<file path="src/rtl/evm_pkg.sv">
// Shared definitions for the EVM datapath: controller state encoding and party indices.
package evm_pkg;

  localparam int unsigned NUM_PARTIES = 4;
  localparam int unsigned PARTY_W     = 2;

  localparam logic [PARTY_W-1:0] PARTY_A = 2'd0;
  localparam logic [PARTY_W-1:0] PARTY_B = 2'd1;
  localparam logic [PARTY_W-1:0] PARTY_C = 2'd2;
  localparam logic [PARTY_W-1:0] PARTY_D = 2'd3;

  // Ballot sequencer states; the 3-bit encoding is shared with the counter/mux blocks.
  typedef enum logic [2:0] {
    StIdle   = 3'd0,
    StWrel   = 3'd1,
    StArmed  = 3'd2,
    StCast   = 3'd3,
    StLock   = 3'd4,
    StClosed = 3'd5
  } evm_state_e;

endpackage

</file>
<file path="src/rtl/evm_onehot_check.sv">
// Classifies the party button vector: exactly one pressed, several pressed, and the
// index of the pressed button when exactly one is down.
module evm_onehot_check
  import evm_pkg::*;
(
  input  logic [NUM_PARTIES-1:0] btn_i,
  output logic                   onehot_o,
  output logic                   multi_o,
  output logic [PARTY_W-1:0]     idx_o
);

  logic [2:0] ones;

  // Population count and index decode.
  always_comb begin
    ones = '0;
    for (int i = 0; i < NUM_PARTIES; i++) begin
      ones = ones + 3'(btn_i[i]);
    end
    onehot_o = (ones == 3'd1);
    multi_o  = (ones > 3'd1);
    idx_o    = PARTY_A;
    unique case (btn_i)
      4'b0001: idx_o = PARTY_A;
      4'b0010: idx_o = PARTY_B;
      4'b0100: idx_o = PARTY_C;
      4'b1000: idx_o = PARTY_D;
      default: idx_o = PARTY_A;
    endcase
  end

endmodule

</file>
<file path="src/rtl/evm_vote_controller.sv">
// Ballot sequencer: one officer authorization permits exactly one vote, with
// button-release interlocks, an arming timeout and permanent poll closing.
module evm_vote_controller
  import evm_pkg::*;
#(
  parameter int unsigned TIMEOUT_CYCLES = 1000, // must be at least 2
  parameter int unsigned CNT_W          = 8
) (
  input  logic                   clk,
  input  logic                   reset_n,
  input  logic                   master_enable,
  input  logic [NUM_PARTIES-1:0] btn,
  input  logic                   close_poll,
  output logic                   vote_valid,
  output logic [PARTY_W-1:0]     vote_sel,
  output logic                   armed,
  output logic                   invalid_press,
  output logic                   timeout,
  output logic [CNT_W-1:0]       ballot_count,
  output logic                   result_en
);

  localparam int unsigned       TmoW    = $clog2(TIMEOUT_CYCLES);
  localparam logic [TmoW-1:0]   TmoLast = TmoW'(TIMEOUT_CYCLES - 1);
  localparam logic [CNT_W-1:0]  CntMax  = {CNT_W{1'b1}};

  evm_state_e           state_q, state_d;
  logic                 me_q;
  logic [TmoW-1:0]      tmo_cnt_q, tmo_cnt_d;
  logic [PARTY_W-1:0]   sel_q, sel_d;
  logic [CNT_W-1:0]     count_q, count_d;
  logic                 tmo_pulse_q, tmo_pulse_d;
  logic                 inv_q, inv_d;

  logic                 me_rise;
  logic                 btn_any;
  logic                 btn_onehot;
  logic                 btn_multi;
  logic [PARTY_W-1:0]   btn_idx;

  evm_onehot_check u_onehot_check (
    .btn_i    (btn),
    .onehot_o (btn_onehot),
    .multi_o  (btn_multi),
    .idx_o    (btn_idx)
  );

  assign me_rise = master_enable & ~me_q;
  assign btn_any = |btn;

  // State, counters and registered pulse outputs.
  always_ff @(posedge clk or negedge reset_n) begin
    if (!reset_n) begin
      state_q     <= StIdle;
      me_q        <= 1'b0;
      tmo_cnt_q   <= '0;
      sel_q       <= PARTY_A;
      count_q     <= '0;
      tmo_pulse_q <= 1'b0;
      inv_q       <= 1'b0;
    end else begin
      state_q     <= state_d;
      me_q        <= master_enable;
      tmo_cnt_q   <= tmo_cnt_d;
      sel_q       <= sel_d;
      count_q     <= count_d;
      tmo_pulse_q <= tmo_pulse_d;
      inv_q       <= inv_d;
    end
  end

  // Next-state logic; close_poll outranks everything except a vote already in CAST.
  always_comb begin
    state_d     = state_q;
    tmo_cnt_d   = tmo_cnt_q;
    sel_d       = sel_q;
    count_d     = count_q;
    tmo_pulse_d = 1'b0;
    inv_d       = 1'b0;
    unique case (state_q)
      StIdle: begin
        tmo_cnt_d = '0;
        if (close_poll) begin
          state_d = StClosed;
        end else if (me_rise) begin
          // A button already held at authorization must be released first.
          state_d = btn_any ? StWrel : StArmed;
        end
      end
      StWrel: begin
        tmo_cnt_d = tmo_cnt_q + TmoW'(1);
        if (close_poll) begin
          state_d = StClosed;
        end else if (tmo_cnt_q == TmoLast) begin
          tmo_pulse_d = 1'b1;
          state_d     = StIdle;
        end else if (!btn_any) begin
          state_d = StArmed;
        end
      end
      StArmed: begin
        tmo_cnt_d = tmo_cnt_q + TmoW'(1);
        if (close_poll) begin
          state_d = StClosed;
        end else if (btn_onehot) begin
          // A valid press on the last cycle still beats the timeout.
          sel_d   = btn_idx;
          state_d = StCast;
        end else if (tmo_cnt_q == TmoLast) begin
          tmo_pulse_d = 1'b1;
          state_d     = StIdle;
        end else if (btn_multi) begin
          // Ballot stays authorized; timeout keeps running from where it was.
          inv_d   = 1'b1;
          state_d = StWrel;
        end
      end
      StCast: begin
        if (count_q != CntMax) begin
          count_d = count_q + CNT_W'(1);
        end
        state_d = close_poll ? StClosed : StLock;
      end
      StLock: begin
        if (close_poll) begin
          state_d = StClosed;
        end else if (!btn_any) begin
          state_d = StIdle;
        end
      end
      StClosed: begin
        state_d = StClosed;
      end
      default: begin
        state_d = StIdle;
      end
    endcase
  end

  // Moore outputs decoded from the state register.
  always_comb begin
    vote_valid    = (state_q == StCast);
    armed         = (state_q == StWrel) || (state_q == StArmed);
    result_en     = (state_q == StClosed);
    vote_sel      = sel_q;
    ballot_count  = count_q;
    invalid_press = inv_q;
    timeout       = tmo_pulse_q;
  end

endmodule
</file>
<file path="config.mk">
export PLATFORM = asap7
export DESIGN_NAME = evm_vote_controller
export DESIGN_NICKNAME = d
export VERILOG_FILES = /design/src/rtl/evm_pkg.sv /design/src/rtl/evm_onehot_check.sv /design/src/rtl/evm_vote_controller.sv
export SDC_FILE = /design/constraint.sdc
export NUM_CORES = 1
export LEC_CHECK = 0
export BUFFER_PORTS_ARGS = -buffer_cell BUFx3_ASAP7_75t_R
export CORE_AREA = 1.2 1.2 9.9 12.3
export CORNER = BC
export CTS_CLUSTER_DIAMETER = 50
export DETAILED_ROUTE_END_ITERATION = 7
export DIE_AREA = 0 0 11.1 13.5
export PLACE_DENSITY = 0.43
export SYNTH_ARGS = -nofsm -noshare
export SYNTH_HDL_FRONTEND = slang
export SYNTH_SLANG_ARGS = --single-unit
</file>
<file path="constraint.sdc">
# times in ps, capacitances in fF
create_clock -name clk -period 210 [get_ports clk]
set_input_delay 31.5 -clock clk [delete_from_list [all_inputs] [get_ports clk]]
set_output_delay 31.5 -clock clk [all_outputs]
set_load 0.5 [all_outputs]
</file>
==> results of run 1 <==
-- per-stage QoR --
stage | std cells | setup slack (ps) | hold slack (ps) | power [mW] | area (um^2)
6_report | 306 | 5.23 | 1.93 | 0.815 | 30.2
3_3_place_gp | 297 | 13.1 | 32.3 | 0.702 | 29.3
2_1_floorplan | 181 | 1.96 | 14.6 | 0.571 | 24.0
4_1_cts | 304 | 0.487 | 1.80 | 0.814 | 30.0
3_5_place_dp | 297 | 14.0 | 32.5 | 0.699 | 29.3
5_1_grt | 306 | 0.364 | 2.71 | 0.850 | 30.2
-- final cells by class --
cell class	instances	area, um^2
Clock buffer	4	0.481
Fill cell	469	63.1
Inverter	20	0.889
Multi-Input combinational cell	104	11.5
Sequential cell	26	9.86
Tap cell	80	2.33
Tie cell	26	1.14
Timing Repair Buffer	46	3.98
-- layer usage --
layer | routed length [um] | vias to the layer above | GRT usage [%]
M4 | 22 | 14 | 1.18
M5 | 16 | 0 | 1.64
M2 | 178 | 901 | 7.93
M7 | 0 | - | 0
M3 | 232 | 45 | 8.03
M1 | - | 647 | -
M6 | 0 | 0 | 0
-- worst register-to-register path, stage by stage, from the launching register on --
cell and delay, ps:
DFFASRHQNx1_ASAP7_75t_R 57, BUFx3_ASAP7_75t_R 20, OAI21x1_ASAP7_75t_R 10, OR5x1_ASAP7_75t_R 37
OR3x2_ASAP7_75t_R 28, XOR2x2_ASAP7_75t_R 26, AND2x4_ASAP7_75t_R 13
-- what timing repair did --
action	CTS	global route
setup endpoints to repair	0	1
hold buffers	3	0
setup buffers	0	2
hold endpoints to repair	27	0
-- flip-flops by register name, summed over array words and instances (netlist names) --
| name | count |
|---|---|
| timeout | 1 |
| vote_sel | 2 |
| tmo_cnt_q | 10 |
| me_q | 1 |
| invalid_press | 1 |
| state_q | 3 |
| ballot_count | 8 |
-- worst paths after layout --
check                             from           end  slack (ps)  cells past startpoint
setup / recovery            state_q[0]         armed           5                      4
hold / removal              close_poll       timeout           2                      2
setup reg to reg            state_q[0]  tmo_cnt_q[8]           8                      6
hold reg to reg            vote_sel[1]   vote_sel[1]          39                      1
max in group asynchronous      reset_n    state_q[2]         189                      2
min in group asynchronous      reset_n  tmo_cnt_q[7]           5                      2
-- cell usage in the layout, fill, tap and decap left out, drive strengths merged --
cell type	netlist	layout
AOI211	3	3
OR4	5	5
XOR2	2	2
MAJ	3	3
NOR2	8	8
OA21	8	8
AO221	2	2
TIEHI	1	26
BUF	5	50
AO21	4	4
XNOR2	7	7
OA33	1	1
AND3	11	11
OR5	4	4
OR2	6	6
DFFASRHQN	26	26
AND2	6	6
INV	20	20
AO211	2	2
OAI22	1	1
AND4	2	2
AOI21	2	2
OAI21	8	8
OR3	10	10
NAND2	9	9
-- cell families after synthesis --
logic type	synth area share, %
buf+inv	6.49
other cells	0.191
xor+xnor	6.37
flops	43.0
simple gates	25.1
fa+ha+maj	1.72
compound gates	17.1
-- power by group through the flow --
stage	clock [mW]	sequential (mW)	combinational, mW
after floorplan	0	0.253	0.319
after global placement	0	0.257	0.445
after detailed placement	0	0.255	0.443
after CTS	0.118	0.251	0.445
after global routing	0.123	0.253	0.474
final	0.114	0.249	0.451
==> flow_results.xml, run 1 <==
<?xml version="1.0" encoding="UTF-8"?>
<metrics>
  <group name="cts">
    <metric name="ctsRootBufferMaster" unit="">BUFx4_ASAP7_75t_R</metric>
    <metric name="worst_skew_pair.late_latency" unit="ps">42</metric>
    <metric name="cts.repair.resized" unit="">0</metric>
    <metric name="path_clk_slew" unit="ps">22</metric>
    <metric name="cts-root-to-sink-buffers" unit="">2</metric>
    <metric name="clock_tree_from_tritoncts" unit="">built</metric>
    <metric name="cts_htree_levels" unit="">1</metric>
    <metric name="cts.sinks" unit="">26</metric>
    <metric name="cts_buffers" unit="">3</metric>
  </group>
  <group name="sta">
    <metric name="fmaxAchievable" unit="MHz">4880</metric>
    <metric name="setup_violations" unit="">0</metric>
    <metric name="timing.final.crit_share" unit="%">97.5</metric>
    <metric name="hold_violations" unit="">0</metric>
    <metric name="final.setup.tns" unit="ps">0</metric>
    <metric name="worstMarginPinSlew" unit="ps">62.0</metric>
    <metric name="max-slew-margin-rel" unit="%">80.6</metric>
    <metric name="slew_viol_final" unit="">0</metric>
    <metric name="clock_skew" unit="ps">3.04</metric>
    <metric name="rsz0062_at_grt" unit="">false</metric>
    <metric name="final_period_minus_worst_setup_slack" unit="ps">205</metric>
  </group>
  <group name="power_and_ir_drop">
    <metric name="max-vdd-ir-drop" unit="mV">5.74</metric>
    <metric name="pd_cells" unit="nW/um^2">27000</metric>
    <metric name="cellLeakagePower" unit="nW">15.6</metric>
    <metric name="p_clk_share" unit="%">14.0</metric>
    <metric name="internal_power" unit="mW">0.516</metric>
    <metric name="sequentialPowerShare" unit="%">30.6</metric>
    <metric name="p_sw_share" unit="%">36.7</metric>
    <metric name="combinationalPowerShare" unit="%">55.4</metric>
    <metric name="power.switching" unit="mW">0.299</metric>
  </group>
  <group name="yosys">
    <metric name="synth-main-ff-cell" unit="">DFFASRHQNx1_ASAP7_75t_R</metric>
    <metric name="syn-instance-count" unit="">156</metric>
    <metric name="synth_area_per_cell" unit="um^2">0.147</metric>
    <metric name="synth_top_cells_by_area" unit="">DFFASRHQNx1_ASAP7_75t_R, XNOR2x2_ASAP7_75t_R, OAI21x1_ASAP7_75t_R</metric>
    <metric name="ys.warnings.count" unit="">1</metric>
    <metric name="seq_area_frac_synth" unit="%">43.0</metric>
    <metric name="synth.most_common_cell" unit="">DFFASRHQNx1_ASAP7_75t_R</metric>
    <metric name="synth.ff_latch_count" unit="">26</metric>
    <metric name="share_of_synthesized_flip_flops_with_an_asynchronous_set_or_reset" unit="%">100</metric>
    <metric name="synth_cell_types" unit="">35</metric>
    <metric name="most_numerous_cell_types_in_the_synthesized_netlist" unit="">DFFASRHQNx1_ASAP7_75t_R, INVx1_ASAP7_75t_R, AND3x1_ASAP7_75t_R, NAND2x1_ASAP7_75t_R</metric>
    <metric name="netlist.area_leader.share" unit="%">43.0</metric>
    <metric name="synth_largest_area_cell" unit="">DFFASRHQNx1_ASAP7_75t_R</metric>
    <metric name="mappedNetlistArea" unit="um^2">22.9</metric>
  </group>
  <group name="drt">
    <metric name="detailedRoute.firstIterationViolations" unit="">51</metric>
    <metric name="via_density_per_instance" unit="">5.25</metric>
    <metric name="wl_per_cell" unit="um">1.47</metric>
    <metric name="via_count" unit="">1607</metric>
    <metric name="drt-pass1-iter-count" unit="">3</metric>
    <metric name="antenna_violating_nets_post_route" unit="">0</metric>
    <metric name="postRouteWirelength" unit="um">450</metric>
    <metric name="drc" unit="">0</metric>
  </group>
  <group name="finish">
    <metric name="post_route_cells_drive_above_1_share" unit="%">40.3</metric>
    <metric name="final_nets" unit="">235</metric>
    <metric name="antenna_cells" unit="">0</metric>
    <metric name="area.growth.synth_to_final" unit="%">31.8</metric>
    <metric name="finalCoreUtilization" unit="%">32.4</metric>
  </group>
  <group name="floorplan">
    <metric name="die_y" unit="um">13.5</metric>
    <metric name="core.rowCount" unit="">40</metric>
    <metric name="die_w" unit="um">11.1</metric>
    <metric name="core_area" unit="um^2">93.3</metric>
    <metric name="die_area" unit="um^2">150</metric>
    <metric name="top_level_ports" unit="">23</metric>
    <metric name="initial_core_util" unit="%">24.5</metric>
  </group>
  <group name="critical_path">
    <metric name="setup.worst_path.end_class" unit="">output port</metric>
    <metric name="crit_fanout" unit="">5</metric>
    <metric name="critical-path-top-cell-by-count" unit="">BUFx3_ASAP7_75t_R</metric>
    <metric name="arrival" unit="ps">173</metric>
    <metric name="timing.critical_path.max_delay_family" unit="">flip-flops</metric>
    <metric name="critical_path_cell_with_the_highest_stage_delay" unit="">DFFASRHQNx1_ASAP7_75t_R</metric>
    <metric name="crit_path_start_kind" unit="">register</metric>
    <metric name="path_cells" unit="">BUFx3 &gt; XOR2x2 &gt; AND2x2 &gt; BUFx3</metric>
    <metric name="cp_num_buf_inv" unit="">2</metric>
    <metric name="timing.critical_path.required" unit="ps">179</metric>
    <metric name="slowest_cell_delay_on_critical_path" unit="ps">58</metric>
    <metric name="timing_worst_setup_path_type" unit="">register to output port</metric>
  </group>
  <group name="grt">
    <metric name="grt_start_max_net_pins" unit="">27</metric>
    <metric name="vias_in_the_first_global_route" unit="">1628</metric>
    <metric name="grt_util_all_layers" unit="%">3.85</metric>
    <metric name="global_route_wire_length_before_repair" unit="um">741</metric>
    <metric name="globalRouteOverflowTotal" unit="">0</metric>
  </group>
  <group name="placed_design">
    <metric name="port-buffer-count" unit="">22</metric>
    <metric name="gpl.final_weighted_congestion" unit="">0.504</metric>
    <metric name="detailedPlacementHpwl" unit="um">350</metric>
  </group>
  <group name="flow_run">
    <metric name="maxCapViolCount" unit="">0</metric>
  </group>
  <group name="hold_path">
    <metric name="hold_path.class" unit="">primary input to register</metric>
  </group>
  <group name="status">
    <metric name="status" unit="">complete, no violations</metric>
  </group>
</metrics>
No activity file was read; power rests on OpenSTA's default activity.
==> inputs of run 2 (changes only) <==
--- a/config.mk
+++ b/config.mk
@@ -12,6 +12,7 @@
 export DETAILED_ROUTE_END_ITERATION = 7
 export DIE_AREA = 0 0 11.1 13.5
 export PLACE_DENSITY = 0.43
+export SETUP_SLACK_MARGIN = 40.0
 export SYNTH_ARGS = -nofsm -noshare
 export SYNTH_HDL_FRONTEND = slang
 export SYNTH_SLANG_ARGS = --single-unit
==> run 2 against run 1 <==
Clock-buffer cell count fell by 1. First-iteration DRC count rose by 33%. Utilization rose by 2.7 points. Die area did not move. Critical path type unchanged. Largest cell class unchanged. Non-clock buffer count rose by 25. Sequential cell count did not move. Worst hold slack improved by 0.87 ps.
==> flow_results.xml, run 2 (synthesized netlist as in run 1, its figures left out) <==
<?xml version="1.0" encoding="UTF-8"?>
<metrics>
  <group name="status">
    <metric name="status" unit="">complete, no violations</metric>
  </group>
  <group name="floorplan">
    <metric name="core.rowCount" unit="">40</metric>
    <metric name="top_level_ports" unit="">23</metric>
    <metric name="die_y" unit="um">13.5</metric>
    <metric name="core_area" unit="um^2">93.3</metric>
    <metric name="die_area" unit="um^2">150</metric>
    <metric name="die_w" unit="um">11.1</metric>
    <metric name="initial_core_util" unit="%">24.5</metric>
  </group>
  <group name="grt">
    <metric name="global_route_wire_length_before_repair" unit="um">775</metric>
    <metric name="globalRouteOverflowTotal" unit="">0</metric>
    <metric name="grt_start_max_net_pins" unit="">27</metric>
    <metric name="grt_util_all_layers" unit="%">3.97</metric>
    <metric name="vias_in_the_first_global_route" unit="">1638</metric>
  </group>
  <group name="finish">
    <metric name="antenna_cells" unit="">0</metric>
    <metric name="max_ffs_per_register" unit="">10</metric>
    <metric name="layoutNonFillerInstCount" unit="">331</metric>
    <metric name="layout.cells.most_common" unit="">BUFx3_ASAP7_75t_R</metric>
    <metric name="finalCoreUtilization" unit="%">35.0</metric>
    <metric name="filler_cell_count" unit="">482</metric>
    <metric name="area.growth.synth_to_final" unit="%">42.8</metric>
    <metric name="final_nets" unit="">260</metric>
    <metric name="largest_register" unit="">tmo_cnt_q</metric>
    <metric name="layout.cells.most_common_list" unit="">BUFx3_ASAP7_75t_R, DFFASRHQNx1_ASAP7_75t_R, TIEHIx1_ASAP7_75t_R</metric>
    <metric name="post_route_cells_drive_above_1_share" unit="%">47.0</metric>
  </group>
  <group name="power_and_ir_drop">
    <metric name="internal_power" unit="mW">0.574</metric>
    <metric name="sequentialPowerShare" unit="%">27.2</metric>
    <metric name="cellLeakagePower" unit="nW">18.8</metric>
    <metric name="pd_cells" unit="nW/um^2">27500</metric>
    <metric name="p_clk_share" unit="%">11.0</metric>
    <metric name="max-vdd-ir-drop" unit="mV">6.61</metric>
    <metric name="p_sw_share" unit="%">36.2</metric>
    <metric name="power.switching" unit="mW">0.325</metric>
    <metric name="combinationalPowerShare" unit="%">61.7</metric>
  </group>
  <group name="critical_path">
    <metric name="crit_fanout" unit="">3</metric>
    <metric name="r2r_cells" unit="">7</metric>
    <metric name="arrival" unit="ps">162</metric>
    <metric name="regToRegSetupSlack" unit="ps">17</metric>
    <metric name="regToRegStartpoint" unit="">state_q[0]</metric>
    <metric name="crit_path_start_kind" unit="">register</metric>
    <metric name="setup.worst_path.end_class" unit="">output port</metric>
    <metric name="timing_worst_setup_path_type" unit="">register to output port</metric>
    <metric name="timing.critical_path.to" unit="">armed</metric>
    <metric name="timing.critical_path.required" unit="ps">179</metric>
    <metric name="crit_start" unit="">state_q[0]</metric>
    <metric name="crit-reg2reg-capture" unit="">tmo_cnt_q[7]</metric>
  </group>
  <group name="sta">
    <metric name="rsz0062_at_grt" unit="">true</metric>
    <metric name="final.setup.tns" unit="ps">0</metric>
    <metric name="final_period_minus_worst_setup_slack" unit="ps">194</metric>
    <metric name="slew_viol_final" unit="">0</metric>
    <metric name="fmaxAchievable" unit="MHz">5160</metric>
    <metric name="worstMarginPinSlew" unit="ps">62.5</metric>
    <metric name="timing.final.crit_share" unit="%">92.3</metric>
    <metric name="max-slew-margin-rel" unit="%">80.5</metric>
    <metric name="hold_violations" unit="">0</metric>
    <metric name="clock_skew" unit="ps">2.75</metric>
    <metric name="setup_violations" unit="">0</metric>
  </group>
  <group name="cts">
    <metric name="path_clk_slew" unit="ps">21</metric>
    <metric name="cts_htree_levels" unit="">1</metric>
    <metric name="worst_skew_pair.late_latency" unit="ps">42</metric>
    <metric name="ctsRootBufferMaster" unit="">BUFx4_ASAP7_75t_R</metric>
    <metric name="clock_tree_from_tritoncts" unit="">built</metric>
    <metric name="cts_buffers" unit="">3</metric>
    <metric name="cts-root-to-sink-buffers" unit="">2</metric>
    <metric name="cts.sinks" unit="">26</metric>
  </group>
  <group name="flow_run">
    <metric name="maxCapViolCount" unit="">0</metric>
  </group>
  <group name="placed_design">
    <metric name="port-buffer-count" unit="">22</metric>
    <metric name="detailedPlacementHpwl" unit="um">347</metric>
    <metric name="gpl.final_weighted_congestion" unit="">0.498</metric>
    <metric name="place.detailed.instances" unit="">296</metric>
  </group>
  <group name="drt">
    <metric name="drc" unit="">0</metric>
    <metric name="via_count" unit="">1711</metric>
    <metric name="dr_wl_m4" unit="um">19</metric>
    <metric name="wirelength_m2" unit="um">181</metric>
    <metric name="detailedRoute.firstIterationViolations" unit="">68</metric>
    <metric name="postRouteWirelength" unit="um">460</metric>
    <metric name="antenna_violating_nets_post_route" unit="">0</metric>
    <metric name="via_density_per_instance" unit="">5.17</metric>
    <metric name="drt-pass1-iter-count" unit="">3</metric>
    <metric name="wl_per_cell" unit="um">1.39</metric>
    <metric name="route.m3.wl" unit="um">245</metric>
  </group>
  <group name="hold_path">
    <metric name="hold_path.class" unit="">primary input to register</metric>
  </group>
</metrics>
[run 2: cell types whose count changed in the layout (fill, tap and decap cells not counted), sizes merged]
cell / change
INV: +1
BUF: +24
[run 2: critical path, stage by stage, from the launching register on]
cell                     delay (ps)
DFFASRHQNx1_ASAP7_75t_R          53
BUFx3_ASAP7_75t_R                20
XOR2x2_ASAP7_75t_R               23
AND2x2_ASAP7_75t_R               14
BUFx3_ASAP7_75t_R                11
[run 2: worst min-delay path by stage]
stage	startpoint	endpoint	slack (ps)	cells after the start
after floorplan	reset_n	ballot_count[0]	15	0
after global placement	master_enable	me_q	32	1
after detailed placement	master_enable	me_q	32	1
after CTS	close_poll	timeout	2	2
after global routing	close_poll	timeout	2	2
final	close_poll	timeout	3	2
[run 2: timing repair]
item	4_1_cts	5_1_grt
setup buffers	18	10
pin swaps	26	13
setup endpoints to repair	18	20
resized for setup	2	4
hold buffers	3	0
hold endpoints to repair	27	0
[run 2: cell type report]
cell class,count,area (um^2),area share (%)
Clock buffer,3,0.306,0.936
Tie cell,26,1.14,3.48
Clock inverter,1,0.0729,0.223
Sequential cell,26,9.86,30.1
Timing Repair Buffer,71,6.52,19.9
Inverter,20,0.904,2.76
Multi-Input combinational cell,104,11.6,35.4
Tap cell,80,2.33,7.13
[run 2: power groups by stage]
stage | logic [mW] | registers [mW] | clock network [mW]
floorplan | 0.318 | 0.253 | 0
global placement | 0.440 | 0.263 | 0
detailed placement | 0.437 | 0.261 | 0
CTS | 0.522 | 0.246 | 0.102
finish | 0.556 | 0.245 | 0.0993
global route | 0.581 | 0.248 | 0.107
[run 2: metrics by stage]
stage                     area (um^2)  power [mW]  worst slack, ps  hold slack [ps]
after floorplan                  24.0       0.571             2.06             14.6
after global placement           29.3       0.703             12.0             32.3
after detailed placement         29.3       0.699             12.8             32.4
after CTS                        31.7       0.870             14.7             2.12
after global routing             32.7       0.936             11.1             1.67
final                            32.7       0.900             16.2             2.80
[run 2: routing by layer]
metal  part of all wire (%)  GRT usage [%]  up-vias
M7                        0              0        -
M6                        0              0        0
M5                      2.8           1.28        0
M4                      4.1           1.26       14
M3                       53           8.68       34
M2                       39           8.00      965
M1                        -              -      698
